--- src/rtl/arb_pkg.sv ---
// ============================================================================
// Module      : arb_pkg
// Description : Shared constants, types and the round-robin pick helper for
//               the 4:1 round-robin arbiter (rr_arb_4to1).
// Revision    : 1.0 - initial release
// ============================================================================
`default_nettype none

package arb_pkg;

    localparam int N_REQ = 4;
    localparam int SEL_W = 2;

    // Pointer reset value: "last winner" is d, so requester a wins first
    localparam logic [SEL_W-1:0] PTR_RST = 2'b11;

    // Requester index constants (bit position in req, binary value of s1)
    localparam logic [SEL_W-1:0] REQ_A = 2'd0;
    localparam logic [SEL_W-1:0] REQ_B = 2'd1;
    localparam logic [SEL_W-1:0] REQ_C = 2'd2;
    localparam logic [SEL_W-1:0] REQ_D = 2'd3;

    // IDLE: no word held, HOLD: o/s1 carry an unconsumed word
    typedef enum logic [0:0] {
        ST_IDLE = 1'b0,
        ST_HOLD = 1'b1
    } arb_state_t;

    typedef struct packed {
        logic             found;
        logic [SEL_W-1:0] idx;
    } rr_pick_t;

    // First asserted request scanning upward from ptr+1, wrapping 3->0.
    // The 2-bit addition wraps naturally; k=N_REQ revisits ptr itself last.
    function automatic rr_pick_t rr_pick(input logic [N_REQ-1:0] req,
                                         input logic [SEL_W-1:0] ptr);
        rr_pick_t         pick;
        logic [SEL_W-1:0] cand;
        pick.found = 1'b0;
        pick.idx   = ptr;
        for (int k = 1; k <= N_REQ; k++) begin
            cand = ptr + SEL_W'(k);
            if (!pick.found && req[cand]) begin
                pick.found = 1'b1;
                pick.idx   = cand;
            end
        end
        return pick;
    endfunction

endpackage

`default_nettype wire

--- src/rtl/rr_arb_4to1_if.sv ---
// ============================================================================
// Module      : rr_arb_4to1_if
// Description : Request/data/output handshake bundle of the 4:1 round-robin
//               arbiter. Optional macro RR_ARB_LOCK_EN adds the lock input.
// Revision    : 1.0 - initial release
// ============================================================================
`default_nettype none

interface rr_arb_4to1_if #(
    parameter int WIDTH = 32
);
    import arb_pkg::*;

    logic [N_REQ-1:0] req;
    logic [WIDTH-1:0] a;
    logic [WIDTH-1:0] b;
    logic [WIDTH-1:0] c;
    logic [WIDTH-1:0] d;
    logic [N_REQ-1:0] gnt;
    logic [SEL_W-1:0] s1;
    logic [WIDTH-1:0] o;
    logic             o_valid;
    logic             o_ready;
`ifdef RR_ARB_LOCK_EN
    logic             lock;
`endif

    // Requesters and downstream consumer side
    modport master (
        output req, a, b, c, d, o_ready,
`ifdef RR_ARB_LOCK_EN
        output lock,
`endif
        input  gnt, s1, o, o_valid
    );

    // Arbiter side
    modport slave (
        input  req, a, b, c, d, o_ready,
`ifdef RR_ARB_LOCK_EN
        input  lock,
`endif
        output gnt, s1, o, o_valid
    );

endinterface

`default_nettype wire

--- src/rtl/mux_4to1.sv ---
// ============================================================================
// Module      : mux_4to1
// Description : Combinational 4:1 data multiplexer (select 0=a .. 3=d).
// Revision    : 1.0 - initial release
// ============================================================================
`default_nettype none

module mux_4to1
    import arb_pkg::*;
#(
    parameter int WIDTH = 32
) (
    input  logic [WIDTH-1:0] a,
    input  logic [WIDTH-1:0] b,
    input  logic [WIDTH-1:0] c,
    input  logic [WIDTH-1:0] d,
    input  logic [SEL_W-1:0] sel,
    output logic [WIDTH-1:0] y
);

    // Pure select, no state
    always_comb begin
        y = a;
        case (sel)
            REQ_A:   y = a;
            REQ_B:   y = b;
            REQ_C:   y = c;
            REQ_D:   y = d;
            default: y = a;
        endcase
    end

endmodule

`default_nettype wire

--- src/rtl/rr_arb_4to1.sv ---
// ============================================================================
// Module      : rr_arb_4to1
// Description : 4-requester round-robin arbiter with a one-word registered
//               output stage (valid/ready). One capture per cycle at most;
//               gnt is combinational and marks the captured requester.
//               Optional macro RR_ARB_LOCK_EN: lock=1 restricts capture to
//               the requester currently shown on s1.
// Revision    : 1.0 - initial release
// ============================================================================
`default_nettype none

module rr_arb_4to1
    import arb_pkg::*;
#(
    parameter int WIDTH = 32
) (
    input  logic         clk,
    input  logic         rst_n,
    rr_arb_4to1_if.slave bus
);

    arb_state_t       r_state;
    arb_state_t       w_state_nxt;
    logic [SEL_W-1:0] r_ptr;
    logic [SEL_W-1:0] r_s1;
    logic [WIDTH-1:0] r_o;
    logic [WIDTH-1:0] w_mux_y;
    logic [N_REQ-1:0] w_req_eff;
    logic [N_REQ-1:0] w_gnt;
    logic             w_cap;
    logic             w_o_valid;
    rr_pick_t         w_pick;

    assign w_o_valid = (r_state == ST_HOLD);

`ifdef RR_ARB_LOCK_EN
    // Lock narrows eligibility to the requester held in s1; if it is idle,
    // nothing is eligible and nothing is captured.
    assign w_req_eff = bus.lock ? (bus.req & (N_REQ'(1) << r_s1)) : bus.req;
`else
    assign w_req_eff = bus.req;
`endif

    assign w_pick = rr_pick(w_req_eff, r_ptr);

    mux_4to1 #(
        .WIDTH (WIDTH)
    ) u_mux (
        .a   (bus.a),
        .b   (bus.b),
        .c   (bus.c),
        .d   (bus.d),
        .sel (w_pick.idx),
        .y   (w_mux_y)
    );

    // Capture decision, grant and next state; everything gated off in reset
    always_comb begin
        w_state_nxt = r_state;
        w_cap       = 1'b0;
        w_gnt       = '0;
        if (rst_n) begin
            w_cap = w_pick.found && (!w_o_valid || bus.o_ready);
            if (w_cap) begin
                w_state_nxt = ST_HOLD;
                w_gnt       = N_REQ'(1) << w_pick.idx;
            end else if (w_o_valid && bus.o_ready) begin
                w_state_nxt = ST_IDLE;
            end
        end
    end

    // State register
    always_ff @(posedge clk) begin
        if (!rst_n) begin
            r_state <= ST_IDLE;
        end else begin
            r_state <= w_state_nxt;
        end
    end

    // Output word, select and round-robin pointer load only on capture
    always_ff @(posedge clk) begin
        if (!rst_n) begin
            r_o   <= '0;
            r_s1  <= REQ_A;
            r_ptr <= PTR_RST;
        end else if (w_cap) begin
            r_o   <= w_mux_y;
            r_s1  <= w_pick.idx;
            r_ptr <= w_pick.idx;
        end
    end

    assign bus.gnt     = w_gnt;
    assign bus.s1      = r_s1;
    assign bus.o       = r_o;
    assign bus.o_valid = w_o_valid;

endmodule

`default_nettype wire

--- src/flat_wrapper.sv ---
// flat-port wrapper written by rule: the top's interface ports become plain ports
module rr_arb_4to1_flat import arb_pkg::*;
#(
    parameter int WIDTH = 32
)
  (clk, rst_n, bus_req, bus_a, bus_b, bus_c, bus_d, bus_o_ready, bus_gnt, bus_s1, bus_o, bus_o_valid);
  rr_arb_4to1_if #(.WIDTH(WIDTH)) bus_i ();
  input  logic clk;
  input  logic rst_n;
  input wire logic [$bits(bus_i.req)-1:0] bus_req;
  input wire logic [$bits(bus_i.a)-1:0] bus_a;
  input wire logic [$bits(bus_i.b)-1:0] bus_b;
  input wire logic [$bits(bus_i.c)-1:0] bus_c;
  input wire logic [$bits(bus_i.d)-1:0] bus_d;
  input wire logic [$bits(bus_i.o_ready)-1:0] bus_o_ready;
  output wire logic [$bits(bus_i.gnt)-1:0] bus_gnt;
  output wire logic [$bits(bus_i.s1)-1:0] bus_s1;
  output wire logic [$bits(bus_i.o)-1:0] bus_o;
  output wire logic [$bits(bus_i.o_valid)-1:0] bus_o_valid;
  assign bus_i.req = bus_req;
  assign bus_i.a = bus_a;
  assign bus_i.b = bus_b;
  assign bus_i.c = bus_c;
  assign bus_i.d = bus_d;
  assign bus_i.o_ready = bus_o_ready;
  assign bus_gnt = bus_i.gnt;
  assign bus_s1 = bus_i.s1;
  assign bus_o = bus_i.o;
  assign bus_o_valid = bus_i.o_valid;
  rr_arb_4to1 #(.WIDTH(WIDTH)) u_core (.clk(clk), .rst_n(rst_n), .bus(bus_i));
endmodule
--- config.mk ---
export PLATFORM = ihp-sg13g2
export DESIGN_NAME = rr_arb_4to1_flat
export DESIGN_NICKNAME = d
export VERILOG_FILES = /design/src/rtl/arb_pkg.sv /design/src/rtl/rr_arb_4to1_if.sv /design/src/rtl/mux_4to1.sv /design/src/rtl/rr_arb_4to1.sv /design/src/flat_wrapper.sv
export SDC_FILE = /design/constraint.sdc
export NUM_CORES = 1
export LEC_CHECK = 0
export ABC_AREA = 0
export BUFFER_PORTS_ARGS = -buffer_cell sg13g2_buf_2
export CORE_MARGIN = 20
export CORE_UTILIZATION = 53
export DETAILED_ROUTE_END_ITERATION = 8
export GPL_TIMING_DRIVEN = 0
export PLACE_DENSITY = 0.92
export SLEW_MARGIN = 20
export SYNTH_ARGS = -nofsm -noshare
export SYNTH_HDL_FRONTEND = slang
export SYNTH_SLANG_ARGS = --single-unit
--- constraint.sdc ---
create_clock -name clk -period 2.09 [get_ports clk]
set_input_delay 0.1045 -clock clk [delete_from_list [all_inputs] [get_ports clk]]
set_output_delay 0.1045 -clock clk [all_outputs]
set_load 0.01 [all_outputs]
Yosys cells after proc, flatten, opt, wreduce, memory -nomap -nowiden
Cells that the tools add are included.
{ "totals": {"memories": 0, "register_bits": 37, "latchBits": 0, "ram_bits": 0, "word_cells": 45, "romBits": 0, "output_inout_bits": 39} }
{ "op_classes": {"bitwise_logic": 0, "muxes": 18, "n_eq_ne": 3, "shifts": 1, "div_mod_pow": 0, "addsub": 3, "magnitude_cmp": 4, "n_reduce_logical": 12, "n_mul": 0} }
{ "ops": {"columns": ["operator", "count"], "rows": [
  ["case mux 32 bit (4 select lines)", 1],
  ["< comparator 2 x 3 -> 1 bit (second input constant)", 4],
  ["2-to-1 mux 3 bit", 4],
  ["binary-select mux 1 bit (select 2 bit)", 4],
  ["2-to-1 mux 4 bit", 2],
  ["2-to-1 mux 1 bit", 7],
  ["logical AND 1 bit", 5],
  ["adder 2 bit (second input constant)", 2],
  ["equality test 2 bit (second input constant)", 2],
  ["logical NOT 1 bit", 4],
  ["left shift 1 x 2 -> 4 bit (first input constant)", 1],
  ["adder 2 x 1 -> 2 bit (second input constant)", 1],
  ["equality test 2 x 1 -> 1 bit (second input constant)", 1],
  ["logical NOT 2 bit", 1],
  ["nonzero test 2 bit", 1],
  ["logical OR 1 bit", 1]
]} }

Depth between registers and ports, before layout
Gate-level depths: netlist of run 1.
{ "depth": {"depth_word": 16, "ltp_mapped": 9, "ltp_nobuf": 5} }

Modules after synthesis
Synthesis of run 1 repeated with hierarchy kept, for this count alone.
{ "unflattened": {"hier_cells": 222, "hier_area_um2": 4673.9} }
{ "modules_own_cells": {"columns": ["mod", "area_per_inst_um2", "cells_each", "seq_area_each_um2", "instances"], "rows": [
  ["rr_arb_4to1", 3220.6, 182, 1812.6, 1],
  ["mux_4to1", 1453.3, 40, 0.0, 1]
]} }

Least setup slack after synthesis of run 1
Ideal clock, no wire load.
{ "synth_path": {"kind": "reg2reg", "from": "register u_core.r_ptr[1]", "to": "register u_core.r_o[0] (netlist: u_core.bus.o[0])", "stages_incl_launch_ff": 9, "setup_time_ns": 0.121, "required_time_ns": 1.969, "path_slack_ns": 1.009, "t_arrival_ns": 0.960, "n_path_buf": 3, "path_cell_list": "dfrbpq_1 buf_8 nand3b_1 and3_2 buf_8 buf_2 o21ai_1 a21oi_2 or3_1"} }
{ "synth_via": {"elab_chain_cells": 15, "word_cells_on_any_way": 28, "cone_classes": "3 x add/sub; 3 x eq/ne; 14 x mux; 8 x reduce/logical"} }
{ "synth_rtl": {"columns": ["element", "line_no", "text"], "rows": [
  ["from (decl)", "rr_arb_4to1.sv:24", "logic [SEL_W-1:0] r_ptr;"],
  ["from (signal assigned)", "rr_arb_4to1.sv:91", "r_ptr <= w_pick.idx;"],
  ["adder 2 x 1 -> 2 bit", "arb_pkg.sv:43", "cand = ptr + SEL_W'(k);"],
  ["binary-select mux 1 bit (select 2 bit)", "arb_pkg.sv:44", "if (!pick.found && req[cand]) begin"],
  ["2-to-1 mux 1 bit (not written as such)", "arb_pkg.sv:44", null],
  ["2-to-1 mux 3 bit", "arb_pkg.sv:44", null],
  ["logical NOT 1 bit", "arb_pkg.sv:44", null],
  ["logical AND 1 bit", "arb_pkg.sv:44", null],
  ["2-to-1 mux 3 bit", "arb_pkg.sv:44", null],
  ["logical NOT 1 bit", "arb_pkg.sv:44", null],
  ["logical AND 1 bit", "arb_pkg.sv:44", null],
  ["2-to-1 mux 3 bit", "arb_pkg.sv:44", null],
  ["logical NOT 1 bit", "arb_pkg.sv:44", null],
  ["logical AND 1 bit", "arb_pkg.sv:44", null],
  ["2-to-1 mux 3 bit *", "arb_pkg.sv:44", null],
  ["equality test 2 bit (tied with other cells)", "mux_4to1.sv:24", "case (sel)"],
  ["case mux 32 bit (4 select lines) or 2-to-1 mux 1 bit (tied branches)", "mux_4to1.sv:24, rr_arb_4to1.sv:62", null],
  ["to (signal assigned)", "rr_arb_4to1.sv:89", "r_o <= w_mux_y;"],
  ["to (decl)", "rr_arb_4to1.sv:26", "logic [WIDTH-1:0] r_o;"]
]} }
Mark *: on every way between the ends. The rest lies on a longest branch, timed or not. The select of a mux whose other input is x is not followed.
A chain may end at the register's enable or synchronous reset.

Worst setup path in the final report of run 1
{ "layout_path": {"from": "register u_core.r_ptr[1]", "to": "output bus_gnt[0]"} }
{ "layout_via": {"elab_chain_cells": 16, "word_cells_on_any_way": 25, "cone_classes": "3 x add/sub; 1 x shift; 14 x mux; 7 x reduce/logical"} }
{ "layout_rtl": {"columns": ["element", "line_no", "text"], "rows": [
  ["adder 2 x 1 -> 2 bit", "arb_pkg.sv:43", null],
  ["binary-select mux 1 bit (select 2 bit)", "arb_pkg.sv:44", null],
  ["2-to-1 mux 1 bit (not written as such)", "arb_pkg.sv:44", null],
  ["2-to-1 mux 3 bit", "arb_pkg.sv:44", null],
  ["logical NOT 1 bit", "arb_pkg.sv:44", null],
  ["logical AND 1 bit", "arb_pkg.sv:44", null],
  ["2-to-1 mux 3 bit", "arb_pkg.sv:44", null],
  ["logical NOT 1 bit", "arb_pkg.sv:44", null],
  ["logical AND 1 bit", "arb_pkg.sv:44", null],
  ["2-to-1 mux 3 bit", "arb_pkg.sv:44", null],
  ["logical NOT 1 bit", "arb_pkg.sv:44", null],
  ["logical AND 1 bit", "arb_pkg.sv:44", null],
  ["2-to-1 mux 3 bit *", "arb_pkg.sv:44", null],
  ["left shift 1 x 2 -> 4 bit or logical AND 1 bit (tied branches)", "rr_arb_4to1.sv:66, rr_arb_4to1.sv:63", null],
  ["2-to-1 mux 4 bit *", "rr_arb_4to1.sv:64", "if (w_cap) begin"],
  ["2-to-1 mux 4 bit *", "rr_arb_4to1.sv:62", "if (rst_n) begin"],
  ["to (decl)", "flat_wrapper.sv:16", "output wire logic [$bits(bus_i.gnt)-1:0] bus_gnt;"]
]} }
Marks and branches as above.

==> impl_metrics.csv, run 1 <==
group,metric,value,unit
layout,drive_gt1_share,37.5,%
sta,finalCritPeriodShare,93.0,%
critical_path,cp_common_cell,"buf_1",
logic_synthesis,avgSynthCellArea,14.7,um2
die,core,0.0101,mm2
drt,drc,0,
power,p_per_area,275,mW/mm2
critical_path,slowest_stage,"buf_1",
sta,skew,0.00700,ns
drt,drtIter0Drc,293,
drt,wirelength,18300,um
clock_tree,post_cts_resized,0,
logic_synthesis,synth_cells,383,
clock_tree,cts_sinks,37,
sta,slew_headroom,89.1,%
clock_tree,cts_max_level,3,
logic_synthesis,yosysUniqueCellTypes,26,
grt,overflow,0,
logic_synthesis,yosysSeqAreaShare,32.3,%
drt,dr.pass1.iters,7,
status,status,"completed",
die,io_pins,174,
sta,setup_slack,0.147,ns
power,p_leak,194,nW
sta,fmax,515,MHz
drt,routedWlPerCell,28.2,um
die,dieWidth,143,um
drt,antenna_left,0,
clock_tree,post-cts-setup-buffers,0,
clock_tree,clkTransAtPathRegs,0.04,ns
grt,grt_max_degree,9,
placed_design,dpl.hpwl,15500,um
drt,routed_via_density,6.01,
layout,nets,782,
drt,vias,3893,
critical_path,crit_buf_inv,7,
grt,antenna_found_initial,0,
critical_path,crit_family,"buffers and inverters",
min_path,hold_path_class,"in2reg",
layout,postLayoutCellArea,0.00791,mm2
sta,hold_viol,0,
die,num_rows,26,
logic_synthesis,ys_seq_elements,37,
sta,tns,0,ns
placed_design,gp_congestion,0.608,
die,die_y,143,um
critical_path,start_kind,"flip-flop",
power,power,2.18,mW
logic_synthesis,syn_area,0.00562,mm2
logic_synthesis,yosysWarningCount,1,
clock_tree,cts_buffers,9,
grt,grt_pass1_vias,3887,
placed_design,pre_cts_slack,0.243,ns
placed_design,placed_area,0.00777,mm2
clock_tree,ctsHoldBuffers,0,
die,dieArea,0.0204,mm2
sta,period_needed,1.94,ns
critical_path,crit_type,"reg2out",
layout,syn_to_final_growth,40.9,%
clock_tree,root_buffer,"buf_4",
sta,report.final.slew_viol_count,0,
critical_path,slowest_delay,0.20,ns
die,tap_cells,0,
critical_path,critPathArrivalTime,1.84,ns
critical_path,cp_cell_sequence,"buf_8 -> buf_1 -> a21o_1 -> and3_2 -> buf_8 -> buf_1 -> buf_2 -> buf_1 -> nor2_1 -> nor2_1 -> buf_2",
sta,worst_pin_slew,0.274,ns
critical_path,endpoint_kind,"output port",
clock_tree,worstSkewPairLatency,0.23,ns
clock_tree,cts_tree,"done",
sta,rsz0062_at_grt,"false",
layout,final_common_cell,"buf_2",
critical_path,cp.required,1.99,ns
layout,num_antenna_cells,0,
sta,setup_viol,0,
sta,drv_fanout,0,
clock_tree,cts_buffer_depth,2,
placed_design,port_buffers,173,
grt,grt_pass1_wl,26800,um
die,initial_core_util,55.6,%
grt,track_usage,12.0,%
power,max-vdd-ir-drop,2.76,mV
job,drv_cap,0,
layout,final_cell_mix,"buf_2, o21ai_1, nand3_1",
critical_path,worst-path-max-fanout,8,
==> per-stage QoR <==
step	std cells	hold WS, ns	utilization [%]
after detailed placement	636	0.276	76.9
after CTS	648	0.0353	78.4
final	648	0.0495	78.4
after floorplan	419	0.170	-
after global routing	648	0.0358	78.4
after global placement	592	0.274	73.8
==> worst register-to-register path, stage by stage, from the launching register on <==
cell and delay (ns):
dfrbpq_1 0.19, buf_8 0.07, buf_1 0.14, a21o_1 0.15, and3_2 0.16, buf_8 0.08, buf_1 0.20, buf_8 0.13
buf_1 0.17, o21ai_1 0.12, a221oi_1 0.20, or3_1 0.14
==> layer usage <==
metal	up-vias	wire length [um]	GRT usage (%)
Metal5	-	21	0
Metal4	2	1060	0.880
Metal3	183	8280	18.9
Metal2	1758	8930	29.5
Metal1	1950	-	-
==> power breakdown <==
part           total (mW)  switching [mW]  internal [mW]
clock network       0.339           0.177          0.162
registers            1.12          0.0336           1.09
logic               0.720           0.378          0.341
total                2.18           0.589           1.59
==> layout make-up <==
cell class                      count  area, um2
Buffer                             47        617
Clock buffer                        9        131
Clock inverter                      3       16.3
Fill cell                         457       2180
Inverter                            3       16.3
Multi-Input combinational cell    295       3160
Sequential cell                    37       1810
Tie cell                           37        269
Timing Repair Buffer              217       1890
==> registers in the layout, indices dropped and copies added, names as in the netlist <==
signal and flops:
u_core.bus.s1 2, u_core.r_ptr 2, u_core.bus.o_valid 1, u_core.bus.o 32
==> synth_stat cells <==
cell type	instances	area (um2)
nor3_2	1	16.3
nor2_2	2	21.8
buf_1	20	145
buf_16	3	136
or3_1	33	419
nor4_2	1	21.8
nand2b_1	5	45.4
and2_1	33	299
a21o_1	2	25.4
nand3_1	65	590
dfrbpq_1	37	1810
nand3b_1	3	38.1
or4_1	1	14.5
o21ai_1	68	617
buf_4	3	43.5
tiehi	1	7.26
nor2_1	8	58.1
buf_2	14	127
a21oi_1	8	72.6
buf_8	7	165
and3_2	1	12.7
inv_1	3	16.3
a21oi_2	29	421
and3_1	1	12.7
nand2_1	2	14.5
a221oi_1	32	464
==> path summary, 6_finish.rpt <==
kind | cells past startpoint | slack (ns) | start | endpoint
worst min register to register | 2 | 0.34 | u_core.bus.s1[1]$_SDFFE_PN0P_ | u_core.bus.s1[1]$_SDFFE_PN0P_
worst min-delay path | 2 | 0.05 | rst_n | u_core.r_ptr[0]$_SDFFE_PN1P_
worst max-delay path | 11 | 0.15 | u_core.r_ptr[1]$_SDFFE_PN1P_ | bus_gnt[0]
worst max register to register | 11 | 0.23 | u_core.r_ptr[1]$_SDFFE_PN1P_ | u_core.bus.o[0]$_SDFFE_PN0P_
==> logic make-up after synthesis <==
logic type | count (synthesis) | share of synthesized area [%]
and+or+nand+nor | 156 | 27.8
other | 1 | 0.129
buffers and inverters | 50 | 11.3
DFF | 37 | 32.3
AOI/OAI and AO/OA | 139 | 28.5
No activity file was read; power rests on OpenSTA's default activity.
==> run 2: changes to the inputs <==
- CELL_PAD_IN_SITES_DETAIL_PLACEMENT: unset -> 1
- CELL_PAD_IN_SITES_GLOBAL_PLACEMENT: unset -> 1
- CORE_UTILIZATION: 53 -> 39
==> run 2 against run 1 <==
Clock power up 1%. Clock-buffer cell count did not move. Core utilization fell by 22 points. Non-clock buffer count is the same. Fmax up 0.50%. Die area increased by 25%. Largest cell class unchanged. Largest power group unchanged.
==> impl_metrics.csv, run 2 (same netlist as run 1, synthesis figures left out) <==
group,metric,value,unit
min_path,hold_path_class,"in2reg",
layout,drive_gt1_share,37.8,%
die,core,0.0140,mm2
placed_design,port_buffers,173,
clock_tree,cts_tree,"done",
sta,rsz0062_at_grt,"false",
layout,syn_to_final_growth,41.0,%
grt,grt_use_metal2,27.8,%
layout,final_cell_mix,"buf_2, o21ai_1, nand3_1",
clock_tree,ctsHoldBuffers,0,
placed_design,pre_cts_slack,0.216,ns
job,drv_cap,0,
grt,track_usage,10.7,%
placed_design,dpl.hpwl,17300,um
layout,nFillCells,1083,
grt,globalRoutemetal3Util,16.1,%
die,dieWidth,160,um
sta,tns,0,ns
layout,postLayoutCellArea,0.00792,mm2
critical_path,start_kind,"flip-flop",
drt,dr.pass1.iters,4,
sta,slew_headroom,88.8,%
critical_path,crit_buf_inv,7,
sta,drv_fanout,0,
grt,overflow,0,
status,status,"completed",
sta,report.final.slew_viol_count,0,
die,initial_core_util,40.1,%
layout,final_common_cell,"buf_2",
clock_tree,post-cts-setup-buffers,0,
critical_path,crit_type,"reg2out",
grt,antenna_found_initial,0,
drt,routed_via_density,6.02,
die,tap_cells,0,
clock_tree,root_buffer,"buf_4",
layout,largest_register_ffs,32,
critical_path,critPathArrivalTime,1.83,ns
grt,grt_pass1_vias,4182,
critical_path,crit_family,"buffers and inverters",
clock_tree,clkTransAtPathRegs,0.04,ns
sta,finalCritPeriodShare,92.5,%
power,max-vdd-ir-drop,3.30,mV
clock_tree,worstSkewPairLatency,0.23,ns
die,dieArea,0.0256,mm2
sta,fmax,517,MHz
die,num_rows,31,
sta,period_needed,1.93,ns
placed_design,gp_congestion,0.604,
critical_path,cp_cell_sequence,"buf_8 -> buf_1 -> a21o_1 -> and3_2 -> buf_8 -> buf_2 -> buf_2 -> buf_1 -> nor2_1 -> nor2_1 -> buf_2",
drt,drc,0,
drt,routedWlPerCell,31.6,um
sta,setup_viol,0,
layout,nets,782,
placed_design,placed_area,0.00777,mm2
clock_tree,cts_max_level,3,
grt,busiest_layer,"Metal2",
layout,num_antenna_cells,0,
power,p_leak,354,nW
critical_path,slowest_delay,0.20,ns
drt,drtIter0Drc,240,
clock_tree,cts_sinks,37,
critical_path,endpoint_kind,"output port",
sta,setup_slack,0.156,ns
die,io_pins,174,
critical_path,cp.required,1.99,ns
die,die_y,160,um
clock_tree,cts_buffer_depth,2,
layout,seq_area,0.00181,mm2
clock_tree,cts_buffers,9,
drt,vias,3902,
sta,skew,0.00252,ns
sta,hold_viol,0,
grt,grt_pass1_wl,30900,um
drt,antenna_left,0,
grt,grt_use_metal4,0.388,%
grt,grt_max_degree,9,
critical_path,slowest_stage,"buf_1",
power,p_per_area,278,mW/mm2
sta,worst_pin_slew,0.280,ns
layout,multiInputGateArea,0.00316,mm2
critical_path,worst-path-max-fanout,8,
critical_path,cp_common_cell,"buf_2",
drt,wirelength,20500,um
## run 2: cell types whose count changed in the layout (fill, tap and decap cells not counted)
cell   change
buf_1      -2
buf_2      +2
## run 2: report_power, final
group          internal (mW)  switching [mW]  total [mW]
logic                  0.343           0.393       0.736
registers               1.09          0.0333        1.12
clock network          0.162           0.180       0.343
## run 2: timing repair
item | in CTS | in global routing
endpoints found under the setup margin | 0 | 4
endpoints found under the hold margin | 0 | 0
gates resized for setup | 0 | 2
## run 2: cell type report
type | count | area share (%)
Clock buffer | 9 | 1.65
Multi-Input combinational cell | 295 | 40.0
Clock inverter | 3 | 0.206
Inverter | 3 | 0.206
Buffer | 47 | 7.79
Sequential cell | 37 | 22.9
Tie cell | 37 | 3.39
Timing Repair Buffer | 217 | 23.9
## run 2: worst paths after layout
| check | from | endpoint | slack [ns] | cells after the start |
|---|---|---|---|---|
| max | u_core.r_ptr[1]$_SDFFE_PN1P_ | bus_gnt[1] | 0.16 | 11 |
| min reg2reg | u_core.bus.s1[0]$_SDFFE_PN0P_ | u_core.bus.s1[0]$_SDFFE_PN0P_ | 0.34 | 2 |
| max reg2reg | u_core.r_ptr[1]$_SDFFE_PN1P_ | u_core.bus.o[2]$_SDFFE_PN0P_ | 0.32 | 11 |
| min | rst_n | u_core.r_ptr[0]$_SDFFE_PN1P_ | 0.04 | 2 |
## run 2: routing by layer
layer	share of wire (%)	vias up	wire (um)
Metal5	0	-	0
Metal2	52	1833	10700
Metal3	44	118	9040
Metal4	3.4	2	705
Metal1	-	1949	-
## run 2: per-stage QoR
stage / utilization (%) / hold slack, ns / total power [mW] / std cells
finish: 56.5 / 0.0421 / 2.20 / 648
global route: 56.5 / 0.0299 / 2.30 / 648
CTS: 56.5 / 0.0358 / 2.20 / 648
detailed placement: 55.5 / 0.284 / 1.86 / 636
global placement: 53.2 / 0.278 / 1.80 / 592
floorplan: - / 0.170 / 1.54 / 419
==> run 3: changes to the inputs <==
- CORE_UTILIZATION: 39 -> 26
- PLACE_DENSITY: 0.92 -> 0.65
==> run 3 against run 2 <==
Largest power group unchanged. Core utilization down 18 points. Cell count stayed put. Setup slack improved by 0.063 ns. First-iteration DRC count fell by 12%. Non-clock buffer count stayed put. Via count shrank 3.0%. Clock power up 56%.
==> impl_metrics.csv, run 3 (same netlist as run 1, synthesis figures left out) <==
group,metric,value,unit
status,status,"completed",
sta,skew,0.00190,ns
clock_tree,cts_sinks,37,
sta,hold_viol,0,
grt,track_usage,8.41,%
die,core,0.0210,mm2
clock_tree,cts_tree,"done",
critical_path,worst-path-max-fanout,8,
clock_tree,ctsHoldBuffers,0,
critical_path,crit_type,"reg2out",
clock_tree,root_buffer,"buf_8",
die,die_y,187,um
drt,wirelength,22000,um
layout,nFillCells,1599,
min_path,hold_path_class,"in2reg",
clock_tree,cts_buffer_depth,2,
layout,largest_register_ffs,32,
critical_path,critPathArrivalTime,1.77,ns
sta,worst_pin_slew,0.282,ns
clock_tree,clkTransAtPathRegs,0.03,ns
layout,final_cell_mix,"buf_2, o21ai_1, nand3_1",
drt,dr.pass1.iters,4,
layout,syn_to_final_growth,42.4,%
grt,grt_pass1_vias,4224,
die,tap_cells,0,
sta,slew_headroom,88.8,%
critical_path,endpoint_kind,"output port",
drt,antenna_left,0,
layout,final_common_cell,"buf_2",
die,io_pins,174,
die,initial_core_util,26.7,%
layout,drive_gt1_share,37.8,%
sta,report.final.slew_viol_count,0,
grt,grt_pass1_wl,32100,um
drt,drtIter0Drc,212,
clock_tree,post-cts-setup-buffers,0,
layout,num_antenna_cells,0,
placed_design,dpl.hpwl,18800,um
drt,routedWlPerCell,33.9,um
layout,nets,782,
grt,grt_max_degree,9,
sta,period_needed,1.87,ns
clock_tree,worstSkewPairLatency,0.17,ns
clock_tree,cts_buffers,9,
clock_tree,cts_max_level,3,
sta,whs,0.104,ns
clock_tree,post_cts_resized,0,
die,num_rows,38,
die,dieArea,0.0350,mm2
drt,drc,0,
power,p_per_area,300,mW/mm2
drt,vias,3785,
sta,tns,0,ns
power,p_leak,800,nW
placed_design,gp_congestion,0.582,
placed_design,port_buffers,173,
critical_path,cp.required,1.99,ns
grt,overflow,0,
sta,fmax,535,MHz
die,dieWidth,187,um
drt,routed_via_density,5.84,
power,max-vdd-ir-drop,9.61,mV
sta,finalCritPeriodShare,89.5,%
critical_path,start_kind,"flip-flop",
sta,setup_viol,0,
sta,drv_fanout,0,
job,drv_cap,0,
grt,antenna_found_initial,0,
sta,rsz0062_at_grt,"false",
run 3: power breakdown:
part           total [mW]  switching (mW)  internal, mW
Clock               0.535           0.214         0.320
Sequential           1.12          0.0338          1.09
Combinational       0.739           0.397         0.342
Total                2.40           0.645          1.75
run 3: worst max-delay path: stages (launching register included):
cell and delay [ns]:
dfrbpq_1 0.18, buf_8 0.08, buf_1 0.14, nand3b_1 0.13, nand3_1 0.11, buf_8 0.10
buf_1 0.20, buf_4 0.16, buf_1 0.19, nand2_2 0.13, nor2_1 0.08, buf_2 0.11
run 3: per-layer routing:
metal	up-vias	global-route usage [%]	routed length, um
Metal2	1784	20.8	11700
Metal1	1947	-	-
Metal5	-	0	0
Metal4	0	0.117	341
Metal3	54	13.5	9910
run 3: path summary, 6_finish.rpt:
kind	from	end	slack (ns)	cells past startpoint
min	rst_n	u_core.r_ptr[0]$_SDFFE_PN1P_	0.10	2
max reg2reg	u_core.r_ptr[1]$_SDFFE_PN1P_	u_core.bus.o[2]$_SDFFE_PN0P_	0.25	11
min reg2reg	u_core.bus.s1[0]$_SDFFE_PN0P_	u_core.bus.s1[0]$_SDFFE_PN0P_	0.35	2
max	u_core.r_ptr[1]$_SDFFE_PN1P_	bus_gnt[2]	0.22	11
run 3: layout make-up:
class / instances / area [um2] / area share (%)
tie cells: 37 / 269 / 3.36
flip-flops and latches: 37 / 1810 / 22.7
clock buffers: 9 / 212 / 2.65
inverters: 3 / 16.3 / 0.204
clock inverters: 3 / 16.3 / 0.204
plain buffers: 47 / 617 / 7.71
repair buffers: 217 / 1890 / 23.6
multi-input cells: 295 / 3170 / 39.6
run 3: metrics by stage:
| step | util (%) | area (um2) | cells | power [mW] | worst slack [ns] |
|---|---|---|---|---|---|
| 3_3_place_gp | 35.4 | 7450 | 592 | 1.82 | 0.784 |
| 3_5_place_dp | 36.9 | 7770 | 636 | 1.87 | 0.244 |
| 5_1_grt | 38.1 | 8000 | 648 | 2.53 | 0.000516 |
| 6_report | 38.1 | 8000 | 648 | 2.40 | 0.220 |
| 2_1_floorplan | - | 5880 | 419 | 1.54 | 1.01 |
| 4_1_cts | 38.0 | 8000 | 648 | 2.42 | 0.130 |
